===== src/rtl/car_motion_ctrl.sv =====
// Motion/dispatch FSM for the 7-floor elevator car. It chooses the travel direction, times
// floor-to-floor travel, and pulses latch clears for the requests served at each stop.
module car_motion_ctrl #(
  parameter int unsigned CLK_PER_FLOOR = 300000000,
  parameter int unsigned SETTLE_CYCLES = 4
) (
  input  logic       clk,
  input  logic       reset,
  input  logic [7:1] upRequest,
  input  logic [7:1] downRequest,
  input  logic [7:1] carRequest,
  input  logic       doorState,
  output logic [2:0] currentFloor,
  output logic [1:0] currentDirection,
  output logic       moving,
  output logic [7:1] clearUp,
  output logic [7:1] clearDown,
  output logic [7:1] clearCar
);

  localparam int CW = $clog2(CLK_PER_FLOOR);
  localparam int SW = (SETTLE_CYCLES > 0) ? $clog2(SETTLE_CYCLES + 1) : 1;
  localparam logic [CW-1:0] RELOAD = CW'(CLK_PER_FLOOR - 1);
  localparam logic [SW-1:0] SETTLE_LAST = SW'(SETTLE_CYCLES);
  localparam logic [1:0] DIR_STOP = 2'b00;
  localparam logic [1:0] DIR_UP   = 2'b10;
  localparam logic [1:0] DIR_DOWN = 2'b01;

  typedef enum logic [1:0] {IDLE, MOVE, DWELL} stateType;

  stateType      state, stateNext;
  logic [CW-1:0] travelCount, travelCountNext;
  logic [SW-1:0] settleCount, settleCountNext;
  logic [2:0]    floorNext;
  logic [1:0]    dirNext;
  logic          movingNext;
  logic [7:1]    clearUpNext, clearDownNext, clearCarNext;

  logic [7:1] upValid, downValid, anyReq, hereMask, stepMask, dwellMask;
  logic [2:0] stepFloor;
  logic       goingUp, reqAbove, reqBelow, stepAbove, stepBelow;
  logic       enterDwell;
  logic [1:0] dwellDir;

  function automatic logic [7:1] floorMask(input logic [2:0] f);
    logic [7:1] m;
    for (int g = 1; g <= 7; g++) m[g] = (g == int'(f));
    return m;
  endfunction

  function automatic logic [7:1] aboveMask(input logic [2:0] f);
    logic [7:1] m;
    for (int g = 1; g <= 7; g++) m[g] = (g > int'(f));
    return m;
  endfunction

  function automatic logic [7:1] belowMask(input logic [2:0] f);
    logic [7:1] m;
    for (int g = 1; g <= 7; g++) m[g] = (g < int'(f));
    return m;
  endfunction

  function automatic logic [1:0] flipDir(input logic [1:0] d);
    return (d == DIR_UP) ? DIR_DOWN : DIR_UP;
  endfunction

  // No hall-up button exists at the top floor and no hall-down button at the bottom floor.
  assign upValid   = upRequest & 7'b0111111;
  assign downValid = downRequest & 7'b1111110;
  assign anyReq    = upValid | downValid | carRequest;
  assign goingUp   = (currentDirection == DIR_UP);
  assign stepFloor = goingUp ? currentFloor + 3'd1 : currentFloor - 3'd1;
  assign hereMask  = floorMask(currentFloor);
  assign stepMask  = floorMask(stepFloor);
  assign reqAbove  = |(anyReq & aboveMask(currentFloor));
  assign reqBelow  = |(anyReq & belowMask(currentFloor));
  assign stepAbove = |(anyReq & aboveMask(stepFloor));
  assign stepBelow = |(anyReq & belowMask(stepFloor));

  // Next-state logic; every path into DWELL funnels through enterDwell so the clear pulse is uniform.
  always_comb begin
    stateNext       = state;
    floorNext       = currentFloor;
    dirNext         = currentDirection;
    movingNext      = moving;
    travelCountNext = travelCount;
    settleCountNext = settleCount;
    enterDwell      = 1'b0;
    dwellDir        = currentDirection;
    dwellMask       = hereMask;
    case (state)
      IDLE: begin
        if (!doorState) begin
          if (|(anyReq & hereMask)) begin
            enterDwell = 1'b1;
            dwellDir   = (|((upValid | carRequest) & hereMask)) ? DIR_UP : DIR_DOWN;
          end else if (reqAbove || reqBelow) begin
            dirNext         = reqAbove ? DIR_UP : DIR_DOWN;
            movingNext      = 1'b1;
            travelCountNext = RELOAD;
            stateNext       = MOVE;
          end
        end
      end
      MOVE: begin
        if (travelCount != '0) begin
          travelCountNext = travelCount - CW'(1);
        end else begin
          floorNext = stepFloor;
          dwellMask = stepMask;
          if ((goingUp && stepFloor == 3'd7) || (!goingUp && stepFloor == 3'd1)) begin
            enterDwell = 1'b1;
            dwellDir   = flipDir(currentDirection);
          end else if (|((carRequest | (goingUp ? upValid : downValid)) & stepMask)) begin
            enterDwell = 1'b1;
          end else if (|((goingUp ? downValid : upValid) & stepMask) &&
                       !(goingUp ? stepAbove : stepBelow)) begin
            enterDwell = 1'b1;
            dwellDir   = flipDir(currentDirection);
          end else begin
            travelCountNext = RELOAD;
          end
        end
      end
      DWELL: begin
        if (settleCount != SETTLE_LAST) begin
          settleCountNext = settleCount + SW'(1);
        end else if (!doorState) begin
          if (goingUp ? reqAbove : reqBelow) begin
            movingNext      = 1'b1;
            travelCountNext = RELOAD;
            stateNext       = MOVE;
          end else if (goingUp ? reqBelow : reqAbove) begin
            dirNext         = flipDir(currentDirection);
            movingNext      = 1'b1;
            travelCountNext = RELOAD;
            stateNext       = MOVE;
          end else if (|((goingUp ? downValid : upValid) & hereMask)) begin
            enterDwell = 1'b1;
            dwellDir   = flipDir(currentDirection);
          end else begin
            dirNext   = DIR_STOP;
            stateNext = IDLE;
          end
        end
      end
      default: stateNext = IDLE;
    endcase
    if (enterDwell) begin
      stateNext       = DWELL;
      dirNext         = dwellDir;
      movingNext      = 1'b0;
      settleCountNext = '0;
    end
    clearCarNext  = enterDwell ? dwellMask : '0;
    clearUpNext   = (enterDwell && dwellDir == DIR_UP) ? dwellMask : '0;
    clearDownNext = (enterDwell && dwellDir == DIR_DOWN) ? dwellMask : '0;
  end

  // All outputs are registered; reset parks the car at floor 1 regardless of where it was.
  always_ff @(posedge clk or posedge reset) begin
    if (reset) begin
      state            <= IDLE;
      currentFloor     <= 3'd1;
      currentDirection <= DIR_STOP;
      moving           <= 1'b0;
      travelCount      <= '0;
      settleCount      <= '0;
      clearUp          <= '0;
      clearDown        <= '0;
      clearCar         <= '0;
    end else begin
      state            <= stateNext;
      currentFloor     <= floorNext;
      currentDirection <= dirNext;
      moving           <= movingNext;
      travelCount      <= travelCountNext;
      settleCount      <= settleCountNext;
      clearUp          <= clearUpNext;
      clearDown        <= clearDownNext;
      clearCar         <= clearCarNext;
    end
  end

endmodule


===== config.mk =====
export PLATFORM = asap7
export DESIGN_NAME = car_motion_ctrl
export DESIGN_NICKNAME = d
export VERILOG_FILES = /design/src/rtl/car_motion_ctrl.sv
export SDC_FILE = /design/constraint.sdc
export NUM_CORES = 1
export LEC_CHECK = 0
export BUFFER_PORTS_ARGS = -buffer_cell BUFx2_ASAP7_75t_R
export CELL_PAD_IN_SITES_DETAIL_PLACEMENT = 1
export CELL_PAD_IN_SITES_GLOBAL_PLACEMENT = 1
export CORE_UTILIZATION = 52
export CORNER = BC
export CTS_CLUSTER_DIAMETER = 15
export DETAILED_ROUTE_END_ITERATION = 16
export HOLD_SLACK_MARGIN = 15.0
export PLACE_DENSITY_LB_ADDON = 0.05
export SETUP_SLACK_MARGIN = 50.0
export SLEW_MARGIN = 10
export SYNTH_ARGS = -nofsm -noshare
export SYNTH_HDL_FRONTEND = slang
export SYNTH_SLANG_ARGS = --single-unit

===== constraint.sdc =====
# times in ps, capacitances in fF
create_clock -name clk -period 720 [get_ports clk]
set_input_delay 108 -clock clk [delete_from_list [all_inputs] [get_ports clk]]
set_output_delay 108 -clock clk [all_outputs]
set_load 10 [all_outputs]

### After elaboration in Yosys (flattened, before gate mapping)

Index checks and enable logic that the tools add are counted.
Widths: inputs -> output; s select.

| word-level totals | value |
|---|---|
| bits of input ports | 24 |
| logic and storage cells | 205 |
| register bits | 61 |
| output and inout bits | 27 |

| cells by class | value |
|---|---|
| equality and inequality tests | 41 |
| add/subtract/negate cells | 4 |
| order comparisons | 26 |
| reductions and logical operators | 30 |
| bitwise gates (word level) | 14 |
| muxes and demuxes | 81 |

Operator list:

| cell | number |
|---|---|
| $mux 29 | 11 |
| $pmux 29 s3 | 1 |
| $reduce_or 7->1 | 9 |
| $mux 2 | 31 |
| $and 7x7->7 | 7 |
| $mux 7 | 7 |
| $ne 3x3->1 const B | 11 |
| $reduce_bool 29->1 | 1 |
| $sub 29x1->29 const B | 1 |
| $eq 3x3->1 const A | 8 |
| $gt 3x3->1 const A | 8 |
| $mux 1 | 22 |
| $lt 3x3->1 const A | 6 |
| $and 7x6->7 | 2 |
| $or 6x7->7 | 2 |
| $or 7x7->7 | 2 |
| $reduce_and 7->1 | 2 |
| $eq 2x3->1 const A | 4 |
| $gt 2x3->1 const A | 4 |
| $lt 2x3->1 const A | 4 |
| $mux 3 | 4 |
| $ne 2x2->1 const B | 6 |
| $pmux 2 s3 | 2 |
| $reduce_and 10->1 | 1 |
| other kinds (23) | 40 |

### Depth between registers and ports, before layout

Gate-level depths: netlist (run 1).

| logic depth | value |
|---|---|
| depth after elaboration | 16 |
| depth in mapped cells | 13 |
| mapped depth without buffers | 10 |

### Least setup slack after synthesis (run 1)

No wires, ideal clock.

| path | value |
|---|---|
| kind | in2reg |
| start | input port downRequest[5] in the netlist's numbering |
| end | register travelCount[26] |
| library setup time | 14.5 ps |
| path buffers | 1 |
| required time | 705.5 ps |
| arrival | 345.6 ps |
| cell stages on the path | 11 |
| slack | 359.8 ps |
| path through | OR3x1 OA211x2 OR3x1 AO33x2 OAI22x1 AOI22x1 NAND2x2 INVx3 BUFx6f OA211x2 INVx2 |

| on the way | value |
|---|---|
| word-level cells in the longest chain between the ends | 9 |
| elaborated cells between the ends (all ways) | 35 |
| classes of those cells | eq/ne (5); mux (9); bitwise (10); reduce/logical (11) |

Ends and longest elaborated chain:

| element | line | text |
|---|---|---|
| start, declared | 10 | `input logic [7:1] downRequest,` |
| $or 6x7->7 | 70 | `assign anyReq = upValid \| downValid \| carRequest;` |
| $or 7x7->7 | 70 |  |
| $and 7x6->7 (tied with other cells) | 76 | `assign reqBelow = \|(anyReq & belowMask(currentFloor));` |
| $reduce_or 7->1, on equally long branches | - |  |
| $mux 1, on equally long branches | 129, 117 |  |
| $mux 29 or $logic_not 1->1 (tied branches) | 129, 117 |  |
| $mux 29 or $logic_and 1x1->1 (tied branches) | 128, 116 |  |
| $mux 29 or $ne 3x3->1 (tied branches) | - |  |
| $pmux 29 s3 or $reduce_and 10->1 (tied branches) | - |  |
| end signal, assigned | 177 | `travelCount <= travelCountNext;` |
| end, declared | 32 | `logic [CW-1:0] travelCount, travelCountNext;` |

Parallel ways exist; a longest one is shown, timed or not. The select of a mux whose other input is x is not followed.
A chain may end at the register's enable or synchronous reset.

### Final worst setup path (run 1)

| path | value |
|---|---|
| start | register currentFloor[1] |
| end | register travelCount[27] |

| on the way | value |
|---|---|
| word-level cells in the longest chain between the ends | 10 |
| elaborated cells between the ends (all ways) | 79 |
| classes of those cells | add/sub (2); order compare (26); eq/ne (22); mux (8); bitwise (7); reduce/logical (14) |

Ends and longest elaborated chain:

| element | line | text |
|---|---|---|
| start, declared | 13 | `output logic [2:0] currentFloor,` |
| start signal, assigned | 174 | `currentFloor <= floorNext;` |
| $sub 3x1->3 or $add 3x1->3 (tied branches) | 72 | `assign stepFloor = goingUp ? currentFloor + 3'd1 : currentFloor - 3'd1;` |
| $mux 3 | 72 |  |
| $lt 1x3->1 (tied with other cells) | 59 | `for (int g = 1; g <= 7; g++) m[g] = (g < int'(f));` |
| $and 7x6->7 or $and 7x7->7 (tied branches) | 78, 77 |  |
| $reduce_or 7->1, on equally long branches | 78, 77 |  |
| $mux 1 | 117 | `!(goingUp ? stepAbove : stepBelow)) begin` |
| $logic_not 1->1 | 117 |  |
| $logic_and 1x1->1 | 116 | `end else if (\|((goingUp ? downValid : upValid) & stepMask) &&` |
| $ne 3x3->1 (no source line) | - |  |
| $reduce_and 10->1 (no source line) | - |  |

Parallel ways exist; a longest one is shown, timed or not. The select of a mux whose other input is x is not followed.

==> metrics, run 1 <==
outcome completed; Cell Chain, Critical Path INVx1, AO21x1, OA33x2, AO32x1, OAI22x1, AOI22x1, NAND2x2, INVx3, OA211x2, AOI21x1; slowest stage delay, CP between 100 and 150 ps; wire per inst between 2 and 2.5 um; Top FF cell, synth DFFASRHQNx1; cell area after synthesis approximately 70 um2; Place WS 252 ps; RSZ-0062 raised after global routing no; Die Y about 14 um; WP data required between 700 and 800 ps; synthesized netlist cell count about 540; Least-Margin Pin Slew approximately 170 ps; Synth warnings 1; ys async rst share 1.00; CP arrival around 510 ps; IO Pins 51; final net count 650; starting density of the core 0.535; cts bufs inserted 9; slew margin rel. 0.474; H-tree levels 3; crit path kind reg -> reg; GR Overflow Total 0; FF+latch count, synth 59; Max-Cap Viols 0; CP max FO 29; FMAX a little over 2 GHz; post-detailed-route count of antenna-violating nets 0; crit path launch type flop; P_leak approximately 0.05 uW; PortBufs 47; layout cell share with drive strength beyond 1 0.331; CP Capture Type flop; pwr dens ~2600 nW/um2; via count around 5600; drc violations 0; Final setup viols 0; Fin. Hold Viols 0; vias in the first global route between 5000 and 6000; gpl congestion approximately 0.6; Final Worst Setup Slack ~240 ps; Clock Skews just under 4 ps; Pins Over Slew Limit 0; placeable core area 131 um2; Post-Route WL 1.64 mm; Layout Area Growth over Synthesis 10.1%; clk buf depth 2; Post-CTS Setup Bufs 0; clk sinks 59; DR iter-0 viols between 100 and 150; Clock Pin Slew Worst Setup and Hold Paths ~17 ps; Seq/Total Area, Yosys 0.319; Min-Delay Path Class reg -> reg; Post-CTS Resized 0; setup TNS 0 ps; die area approximately 190 um2; slowest cell on the critical path DFFASRHQNx1; worst skew pair latency 47 ps; Final HPWL DP around 1.2 mm; Yosys cell types 52; Die W about 14 um; CTS tree done; hold_buf cts 0; Detailed Routing Iterations Pass 1 4; Avg Inst Size Synth about 0.13 um2; first-pass GRT wire length approximately 2.6 mm; Diodes inserted 0; Finished Core Util 0.589; vias per cell between 7 and 8; Rows 42; total track usage 0.111; fin crit period just under 500 ps; pin count of the biggest net entering global routing 60; final worst path period share 0.669; root buf cell BUFx4; Worst IR Drop VDD ~1.3 mV
==> synth_stat cells (4+ instances only) <==
master       number  area (um2)
BUFx3            10       0.875
AND2x4            5       0.729
OR4x1             7       0.714
AND3x2            6       0.612
OR3x1            29        2.54
AND4x1           22        2.25
AO22x1            4       0.525
DFFASRHQNx1      59        22.4
NOR3x1            4       0.642
NAND2x1          16        1.40
XNOR2x2           8        1.28
OA21x2           29        2.96
AOI21x1          14        1.63
NOR2x1           15        1.31
BUFx2            14        1.02
AO21x1           50        4.37
OR2x2            11       0.962
BUFx4f            5       0.583
AO221x1           7        1.02
AND2x2           31        2.71
OAI22x1           6       0.875
AND3x1           48        4.20
AND4x2            6       0.700
INVx2             4       0.233
AO32x1            6       0.700
OA211x2          19        2.22
AOI22x1           7        1.02
INVx1            47        2.06
OA33x2            5       0.729
OAI21x1          14        1.63
BUFx6f            5       0.729
==> worst paths after layout <==
path / startpoint / end / slack (ps) / cells after the start
worst min-delay path: travelCount[23] / travelCount[23] / 39 / 1
worst min register to register: travelCount[23] / travelCount[23] / 39 / 1
min in group asynchronous: reset / travelCount[3] / 99 / 3
max in group asynchronous: reset / currentFloor[0] / 554 / 3
worst max register to register: currentFloor[1] / travelCount[27] / 239 / 10
worst max-delay path: currentFloor[1] / travelCount[27] / 239 / 10
==> cells in the final DEF (no fill, tap or decap), types with 2 or more instances in the layout <==
cell type and count:
XOR2x2 2, BUFx4 9, INVx3 4, AND4x2 6, OR3x1 29, BUFx3 2, OR2x2 11, AND3x2 6
AND2x2 31, AOI21x1 14, AO221x1 7, AO22x1 4, OA21x2 29, AO32x1 6, AO211x2 2, NAND3x1 2
OR4x1 7, INVx2 4, AND5x1 2, AO33x2 2, NOR2x1 15, INVx1 47, AND3x1 48, AOI211x1 2
OA211x2 19, XNOR2x2 8, OAI21x1 14, AO21x1 50, NOR3x1 4, AOI22x1 7, NAND2x2 2, OAI22x1 6
OA33x2 5, TIEHIx1 59, NAND2x1 16, BUFx2 49, AND4x1 22, DFFASRHQNx1 59, AND2x4 5
==> routing by layer <==
metal | global-route usage | share of wire | wire [um] | vias up
M1 | - | - | - | 2087
M2 | 0.269 | 0.38 | 620 | 3122
M3 | 0.220 | 0.49 | 799 | 361
M4 | 0.0291 | 0.11 | 177 | 51
M5 | 0.0242 | 0.024 | 39 | 0
M6 | 0 | 0 | 0 | 0
M7 | 0 | 0 | 0 | -
==> cells by family (layout without fill, tap and decap cells) <==
group | after synthesis | count (layout) | share of synthesized area
AOI/OAI and AO/OA | 173 | 173 | 0.285
xor gates and xnor gates | 10 | 10 | 0.0229
buffers and inverters | 87 | 118 | 0.0805
DFF | 59 | 59 | 0.319
other | 2 | 60 | 0.00125
and+or+nand+nor | 211 | 211 | 0.292
==> registers in the layout, summed over array words and instances, names as in the netlist <==
| name | count |
|---|---|
| state | 2 |
| currentDirection | 2 |
| travelCount | 29 |
| settleCount | 3 |
| currentFloor | 3 |
| clearDown | 6 |
| clearUp | 6 |
| clearCar | 7 |
| moving | 1 |
==> area by class of cell <==
cell class,instances,area (um2)
Clock buffer,13,1.47
Clock inverter,3,0.248
Fill cell,1006,53.8
Inverter,53,2.43
Multi-Input combinational cell,394,42.0
Sequential cell,59,22.4
Tap cell,84,2.45
Tie cell,60,2.62
Timing Repair Buffer,49,3.60
==> metrics by stage <==
| step | hold slack, ps | std cells | instance area [um2] | power, uW |
|---|---|---|---|---|
| 5_1_grt | 39.8 | 715 | 77.2 | 203 |
| 4_1_cts | 39.1 | 715 | 77.2 | 198 |
| 3_5_place_dp | 38.0 | 699 | 75.5 | 101 |
| 6_report | 39.2 | 715 | 77.2 | 197 |
| 2_1_floorplan | 36.5 | 600 | 72.7 | 95.5 |
| 3_3_place_gp | 38.3 | 699 | 75.5 | 101 |
==> where the power goes <==
part	internal [uW]	total, uW	switching (uW)
clock	51.2	98.0	46.8
sequential	82.6	82.7	0
combinational	5.21	16.6	11.4
total	139	197	58.2
==> critical path, delay by kind of cell, from the launching register on <==
family / cells / cell delay [ps]
AO/OA/AOI/OAI: 7 / 198
flip-flops: 1 / 109
buffers and inverters: 2 / 102
AND/OR/NAND/NOR: 1 / 36
Power figures use the tool's default switching activity.
==> inputs of run 2 (changes only) <==
ABC_AREA = 1   (was default)
CORE_UTILIZATION = 48   (was 52)
clock period = 480 ps   (was 720 ps; I/O delays follow)
==> run 2 against run 1 <==
Net effect:
- first-iteration DRC count shrank 44%
- design area grew 1.7%
- sequential power grew to 2.8 times the previous value
- clock power grew 53%
- clock skew shrank 0.61 ps
- die area grew 5.8%
- power grew to 3.5 times the previous value
- synthesized cell count grew 3.0%
- register-to-register slack lost 160 ps
- synthesized area shrank 1.4%
- non-clock buffer count grew 6
- global-route usage shrank 1.8 points
- largest power group is now combinational logic
==> metrics, run 2 <==
H-tree levels 3 (unchanged); dpl cell area 76.8 um2 (was 75.5 um2); routed length on M2 616 um (was 620 um); CP Capture Type flop (unchanged); synthesized netlist cell count 558 (was 542); CP arrival 430 ps (was 515 ps); pwr dens 8730 nW/um2 (was 2550 nW/um2); FMAX 2.51 GHz (was 2.08 GHz); total track usage 0.0934 (was 0.111); FF+latch count, synth 59 (unchanged); Commonest cells post-synth INVx1 (86), NAND2x1 (62), DFFASRHQNx1 (59) (was DFFASRHQNx1 (59), AO21x1 (50), AND3x1 (48)); final hold slack 41.2 ps (was 39.2 ps); placeable core area 142 um2 (was 131 um2); via count 4942 (was 5621); first-pass GRT wire length 2.33 mm (was 2.62 mm); Seq/Total Area, Yosys 0.323 (was 0.319); Max-Cap Viols 0 (unchanged); Finished Core Util 0.554 (was 0.589); largest cells by area after synthesis DFFASRHQNx1 (32%), NAND2x1 (7.8%), NOR2x1 (7.1%), OAI21x1 (6.2%), AO21x1 (6.1%) (was DFFASRHQNx1 (32%), AO21x1 (6.2%), AND3x1 (6.0%), OA21x2 (4.2%), AND2x2 (3.9%)); post-detailed-route count of antenna-violating nets 0 (unchanged); Die Y 14.0 um (was 13.6 um); cts bufs inserted 9 (unchanged); Rows 44 (was 42); Least-Margin Pin Slew 114 ps (was 168 ps); clk sinks 59 (unchanged); cell area after synthesis 69.2 um2 (was 70.1 um2); most common cell after layout, fill and taps aside INVx1; final net count 689 (was 650); Layout Area Growth over Synthesis 13.5% (was 10.1%); PortBufs 47 (unchanged); hold_buf cts 0 (unchanged); Post-CTS Setup Bufs 0 (unchanged); Final Cell Area 78.5 um2 (was 77.2 um2); Largest Register travelCount (unchanged); Diodes inserted 0 (unchanged); IO Pins 51 (unchanged); Pins Over Slew Limit 0 (unchanged); Synth warnings 1 (unchanged); Post-Route WL 1.42 mm (was 1.64 mm); Top Registers travelCount (29), clearCar (7) (unchanged); slew margin rel. 0.643 (was 0.474); CTS tree done (unchanged); Synth top area share 0.323 (was 0.319); Pwr Total 685 uW (was 197 uW); vias per cell 6.53 (was 7.86); RSZ-0062 raised after global routing no (unchanged); Final setup viols 0 (unchanged); gpl congestion 0.566 (was 0.599); M3 WL 670 um (was 799 um); ys async rst share 1.00 (unchanged); clk buf depth 2 (unchanged); die area 196 um2 (was 185 um2); wire per inst 1.88 um (was 2.29 um); Fin. Hold Viols 0 (unchanged); drc violations 0 (unchanged); CP max FO 13 (was 29); Yosys top cell by area DFFASRHQNx1 (unchanged); Die W 14.0 um (was 13.6 um); Worst IR Drop VDD 1.89 mV (was 1.28 mV); worst skew pair latency 47 ps (about the same); max reg flops 29 (unchanged); Post-CTS Resized 0 (unchanged); layout cell share with drive strength beyond 1 0.241 (was 0.331); fin crit period 398 ps (was 481 ps); crit path launch type flop (unchanged); crit path kind reg -> reg (unchanged); P_leak 0.0431 uW (was 0.0499 uW); most common cell in the synthesized netlist INVx1 (was DFFASRHQNx1); Clock Skews 3.23 ps (was 3.85 ps); Detailed Routing Iterations Pass 1 4 (unchanged); starting density of the core 0.488 (was 0.535); Yosys cell types 35 (was 52); Avg Inst Size Synth 0.124 um2 (was 0.129 um2); DR iter-0 viols 77 (was 138); WP data required 512 ps (was 754 ps); Top FF cell, synth DFFASRHQNx1 (unchanged); M4 wire len 102 um (was 177 um); Layout fillers 1053 (was 1006); Clock Pin Slew Worst Setup and Hold Paths 15 ps (was 17 ps); vias in the first global route 4789 (was 5204); setup TNS 0 ps (unchanged); most frequent cells in the layout INVx1 (86), NAND2x1 (62), DFFASRHQNx1 (59), TIEHIx1 (59), NOR2x1 (56) (was DFFASRHQNx1 (59), TIEHIx1 (59), AO21x1 (50)); root buf cell BUFx4 (unchanged); Min-Delay Path Class reg -> reg (unchanged); final worst path period share 0.829 (was 0.669); GR Overflow Total 0 (unchanged); outcome completed (unchanged); Final HPWL DP 1.14 mm (was 1.19 mm); pin count of the biggest net entering global routing 60 (unchanged)
==> run 2: changes by cell type after synthesis, sizes merged, moves of 23 or more <==
cell   delta
NAND2    +52
NOR2     +46
INV      +40
AND3     -25
AND4     -25
OAI21    +23
OR3      -23
==> run 2: path summary, 6_finish.rpt <==
check	startpoint	end	slack, ps	depth (start not counted)
worst max-delay path	currentFloor[1]	clearUp[5]	82	15
worst min-delay path	travelCount[5]	travelCount[5]	41	1
worst max register to register	currentFloor[1]	clearUp[5]	82	15
worst min register to register	travelCount[5]	travelCount[5]	41	1
max in group asynchronous	reset	currentFloor[0]	394	3
min in group asynchronous	reset	clearCar[6]	48	3
==> run 2: kinds of logic after synthesis <==
family / after synthesis / synth area share
AO/OA/AOI/OAI: 140 / 0.221
XOR/XNOR: 21 / 0.0487
buffers and inverters: 110 / 0.0858
flip-flops: 59 / 0.323
other: 2 / 0.00126
AND/OR/NAND/NOR: 226 / 0.320
==> run 2: area by class of cell <==
class / count / area (um2) / share of cell area
Clock buffer: 14 / 1.65 / 0.0210
Clock inverter: 1 / 0.0729 / 0.000928
Inverter: 93 / 4.29 / 0.0546
Multi-Input combinational cell: 387 / 40.8 / 0.519
Sequential cell: 59 / 22.4 / 0.285
Tap cell: 88 / 2.57 / 0.0327
Tie cell: 60 / 2.62 / 0.0334
Timing Repair Buffer: 55 / 4.18 / 0.0533
==> run 2: power breakdown <==
part           total, uW  internal, uW  switching [uW]
registers            231           187            44.2
clock network        150          83.4            66.7
logic                304           129             175
==> run 2: critical path: stages, from the launching register on <==
cell         delay (ps)
DFFASRHQNx1          77
NAND2x1              35
INVx1                19
NAND2x2              14
NAND3x1              16
NAND2x2              30
NAND2x1              15
INVx1                13
AOI22x1              10
NAND2x1              14
INVx1                12
NAND2x2              15
NOR2x1               11
AO21x1               19
OAI21x1              44
AND3x1               28
==> run 2: metrics by stage <==
step,cells,setup slack (ps)
after floorplan,616,144
after global routing,757,66.3
after global placement,742,91.5
final,757,81.9
after detailed placement,742,90.0
after CTS,757,85.7
==> run 2: layer usage <==
metal / up-vias / share of wire / track usage
M5: 0 / 0.023 / 0.0272
M4: 34 / 0.072 / 0.0268
M7: - / 0 / 0
M6: 0 / 0 / 0
M2: 2777 / 0.43 / 0.229
M3: 176 / 0.47 / 0.175
M1: 1955 / - / -
==> inputs of run 3 (changes only) <==
clock period = 370 ps   (was 480 ps; I/O delays follow)
==> run 3 against run 2 <==
Net effect:
- via count is 6.3% higher
- global-route usage is 0.31 points higher
- combinational power is 56% higher
- cell count is 7.4% higher
- wire length is 7.4% higher
- hold slack worse by 13 ps
- setup slack worse by 34 ps
- critical path depth is 2 higher
- sequential share of layout area is 2.2 points lower
==> metrics, run 3 (synthesis gave the netlist of run 2 again) <==
Least-Margin Pin Slew 151 ps (was 114 ps); PortBufs 47 (unchanged); Cell Chain, Critical Path BUFx3, INVx5, NOR2x2, NAND2x2, NAND3x2, NAND2x2, BUFx6f, NAND2x2, OR2x2, NAND3x1, NOR3x1, NAND2x2, AOI21x1, INVx4, OAI21x1, BUFx6f, NOR3x1 (was NAND2x1, INVx1, NAND2x2, NAND3x1, NAND2x2, NAND2x1, INVx1, AOI22x1, NAND2x1, INVx1, NAND2x2, NOR2x1, AO21x1, OAI21x1, AND3x1); Fin. Hold Viols 0 (unchanged); R2R Path Start currentDirection[0] (was currentFloor[1]); Final Worst Setup Slack 47.9 ps (was 81.9 ps); R2R Setup Slk 48 ps (was 82 ps); post-detailed-route count of antenna-violating nets 0 (unchanged); max reg flops 29 (unchanged); most frequent cells in the layout INVx1 (83), DFFASRHQNx1 (59), TIEHIx1 (59) (was INVx1 (86), NAND2x1 (62), DFFASRHQNx1 (59), TIEHIx1 (59), NOR2x1 (56)); P_leak 0.0513 uW (was 0.0431 uW); Largest Register travelCount (unchanged); routed length on M2 633 um (was 616 um); layout cell share with drive strength beyond 1 0.321 (was 0.241); pin count of the biggest net entering global routing 54 (was 60); Final Cell Area 85.2 um2 (was 78.5 um2); crit path launch type flop (unchanged); setup TNS 0 ps (unchanged); M3 WL 743 um (was 670 um); Critical Path Start currentDirection[0] (was currentFloor[1]); M2 Usage GRT 0.232 (was 0.229); outcome completed (unchanged); DR iter-0 viols 54 (was 77); gpl congestion 0.568 (was 0.566); drc violations 0 (unchanged); RSZ-0062 raised after global routing yes (was no); most common cell after layout, fill and taps aside INVx1 (unchanged); GR Util M3 0.190 (was 0.175); placeable core area 142 um2 (unchanged); RR Endpoint clearDown[5] (was clearUp[5]); WP buf/inv 5 (was 3); Place WS 10.5 ps (was 90.0 ps); Clock Pin Slew Worst Setup and Hold Paths 16 ps (was 15 ps); Final HPWL DP 1.16 mm (was 1.14 mm); CTS tree done (unchanged); die area 196 um2 (unchanged); H-tree levels 3 (unchanged); Detailed Routing Iterations Pass 1 4 (unchanged); IO Pins 51 (unchanged); CP max FO 6 (was 13); Die W 14.0 um (unchanged); slowest stage delay, CP 45 ps (was 77 ps); Critical Path Sink clearDown[5] (was clearUp[5]); FMAX 3.10 GHz (was 2.51 GHz); final net count 744 (was 689); Finished Core Util 0.601 (was 0.554); Diodes inserted 0 (unchanged); cts bufs inserted 9 (unchanged); fin crit period 322 ps (was 398 ps); root buf cell BUFx4 (unchanged); Clock Skews 3.64 ps (was 3.23 ps); slowest cell on the critical path DFFASRHQNx1 (unchanged); clk sinks 59 (unchanged); Crit path depth 17 (was 15); Rows 44 (unchanged); wire per inst 1.88 um (about the same); Top Registers travelCount (29), clearCar (7) (unchanged); Pins Over Slew Limit 0 (unchanged); Post-Route WL 1.53 mm (was 1.42 mm); grt peak-use layer M2 (unchanged); starting density of the core 0.488 (unchanged); M4 wire len 124 um (was 102 um); vias per cell 6.46 (was 6.53); Die Y 14.0 um (unchanged); WP data required 402 ps (was 512 ps); CP arrival 354 ps (was 430 ps); Layout Area Growth over Synthesis 23.1% (was 13.5%); slew margin rel. 0.528 (was 0.643); CP Capture Type flop (unchanged); Top delay family on crit path simple AND/OR/NAND/NOR gates (unchanged); final worst path period share 0.870 (was 0.829); first-pass GRT wire length 2.40 mm (was 2.33 mm); pwr dens 11300 nW/um2 (was 8730 nW/um2); cell depth of the worst flop-to-flop path 17 (was 15); Min-Delay Path Class in -> async (was reg -> reg); GR Overflow Total 0 (unchanged); total track usage 0.0965 (was 0.0934); worst skew pair latency 47 ps (about the same); Final setup viols 0 (unchanged); crit path kind reg -> reg (unchanged); M4 usage 0.0264 (was 0.0268); dpl cell area 77.9 um2 (was 76.8 um2); clk buf depth 2 (unchanged); Worst IR Drop VDD 2.89 mV (was 1.89 mV); critical path's most frequent cell NAND2x2; via count 5251 (was 4942); Max-Cap Viols 0 (unchanged); vias in the first global route 4922 (was 4789)
==> run 3: cell count changes in the layout (fill, tap and decap cells not counted), moves of 2 or more <==
cell     before  now
BUFx3         7   49
NOR2x1       56   50
INVx2         4    6
BUFx2        49   51
INVx1        86   83
NAND3x2       0    2
NAND3x1       9    7
NAND2x1      62   57
NAND2x2       8   14
BUFx6f        1   11
NOR2x2        6   12
==> run 3: worst min path at each step <==
| stage | from | endpoint | slack (ps) | depth (start not counted) |
|---|---|---|---|---|
| after CTS | reset | currentFloor[2] | 15 | 2 |
| after floorplan | travelCount[2] | travelCount[2] | 37 | 1 |
| after global routing | reset | clearUp[5] | 27 | 3 |
| after global placement | travelCount[2] | travelCount[2] | 38 | 1 |
| after detailed placement | travelCount[2] | travelCount[2] | 40 | 1 |
| final | reset | clearUp[5] | 28 | 3 |
==> run 3: layout make-up <==
type,instances,area (um2)
Clock inverter,1,0.0729
Inverter,93,4.37
Fill cell,1097,56.6
Sequential cell,59,22.4
Tie cell,60,2.62
Multi-Input combinational cell,388,41.8
Clock buffer,15,1.66
Timing Repair Buffer,109,9.65
Tap cell,88,2.57
==> run 3: what timing repair did <==
item	in CTS	in global routing
gates cloned	1	0
hold buffers	0	1
pin swaps	8	17
endpoints found under the hold margin	0	3
setup buffers	24	18
endpoints found under the setup margin	51	25
gates resized for setup	5	19
==> run 3: through the flow <==
stage	std cells	power [uW]	hold WS, ps
after floorplan	616	662	37.2
after global placement	753	699	38.1
after detailed placement	753	708	40.1
after CTS	794	933	15.4
after global routing	813	997	27.0
final	813	962	28.4
==> run 3: tightest hold or removal path, stage by stage <==
cell	delay (ps)
BUFx2	10
BUFx2	12
INVx1	18
==> run 3: metal layers <==
| metal | up-vias | part of all wire |
|---|---|---|
| M7 | - | 0 |
| M3 | 223 | 0.49 |
| M4 | 32 | 0.081 |
| M6 | 0 | 0 |
| M1 | 2065 | - |
| M2 | 2931 | 0.41 |
| M5 | 0 | 0.017 |
==> run 3: power by group <==
part	internal, uW	switching, uW
Sequential	243	51.7
Combinational	219	256
Clock	106	86.7
Total	568	394
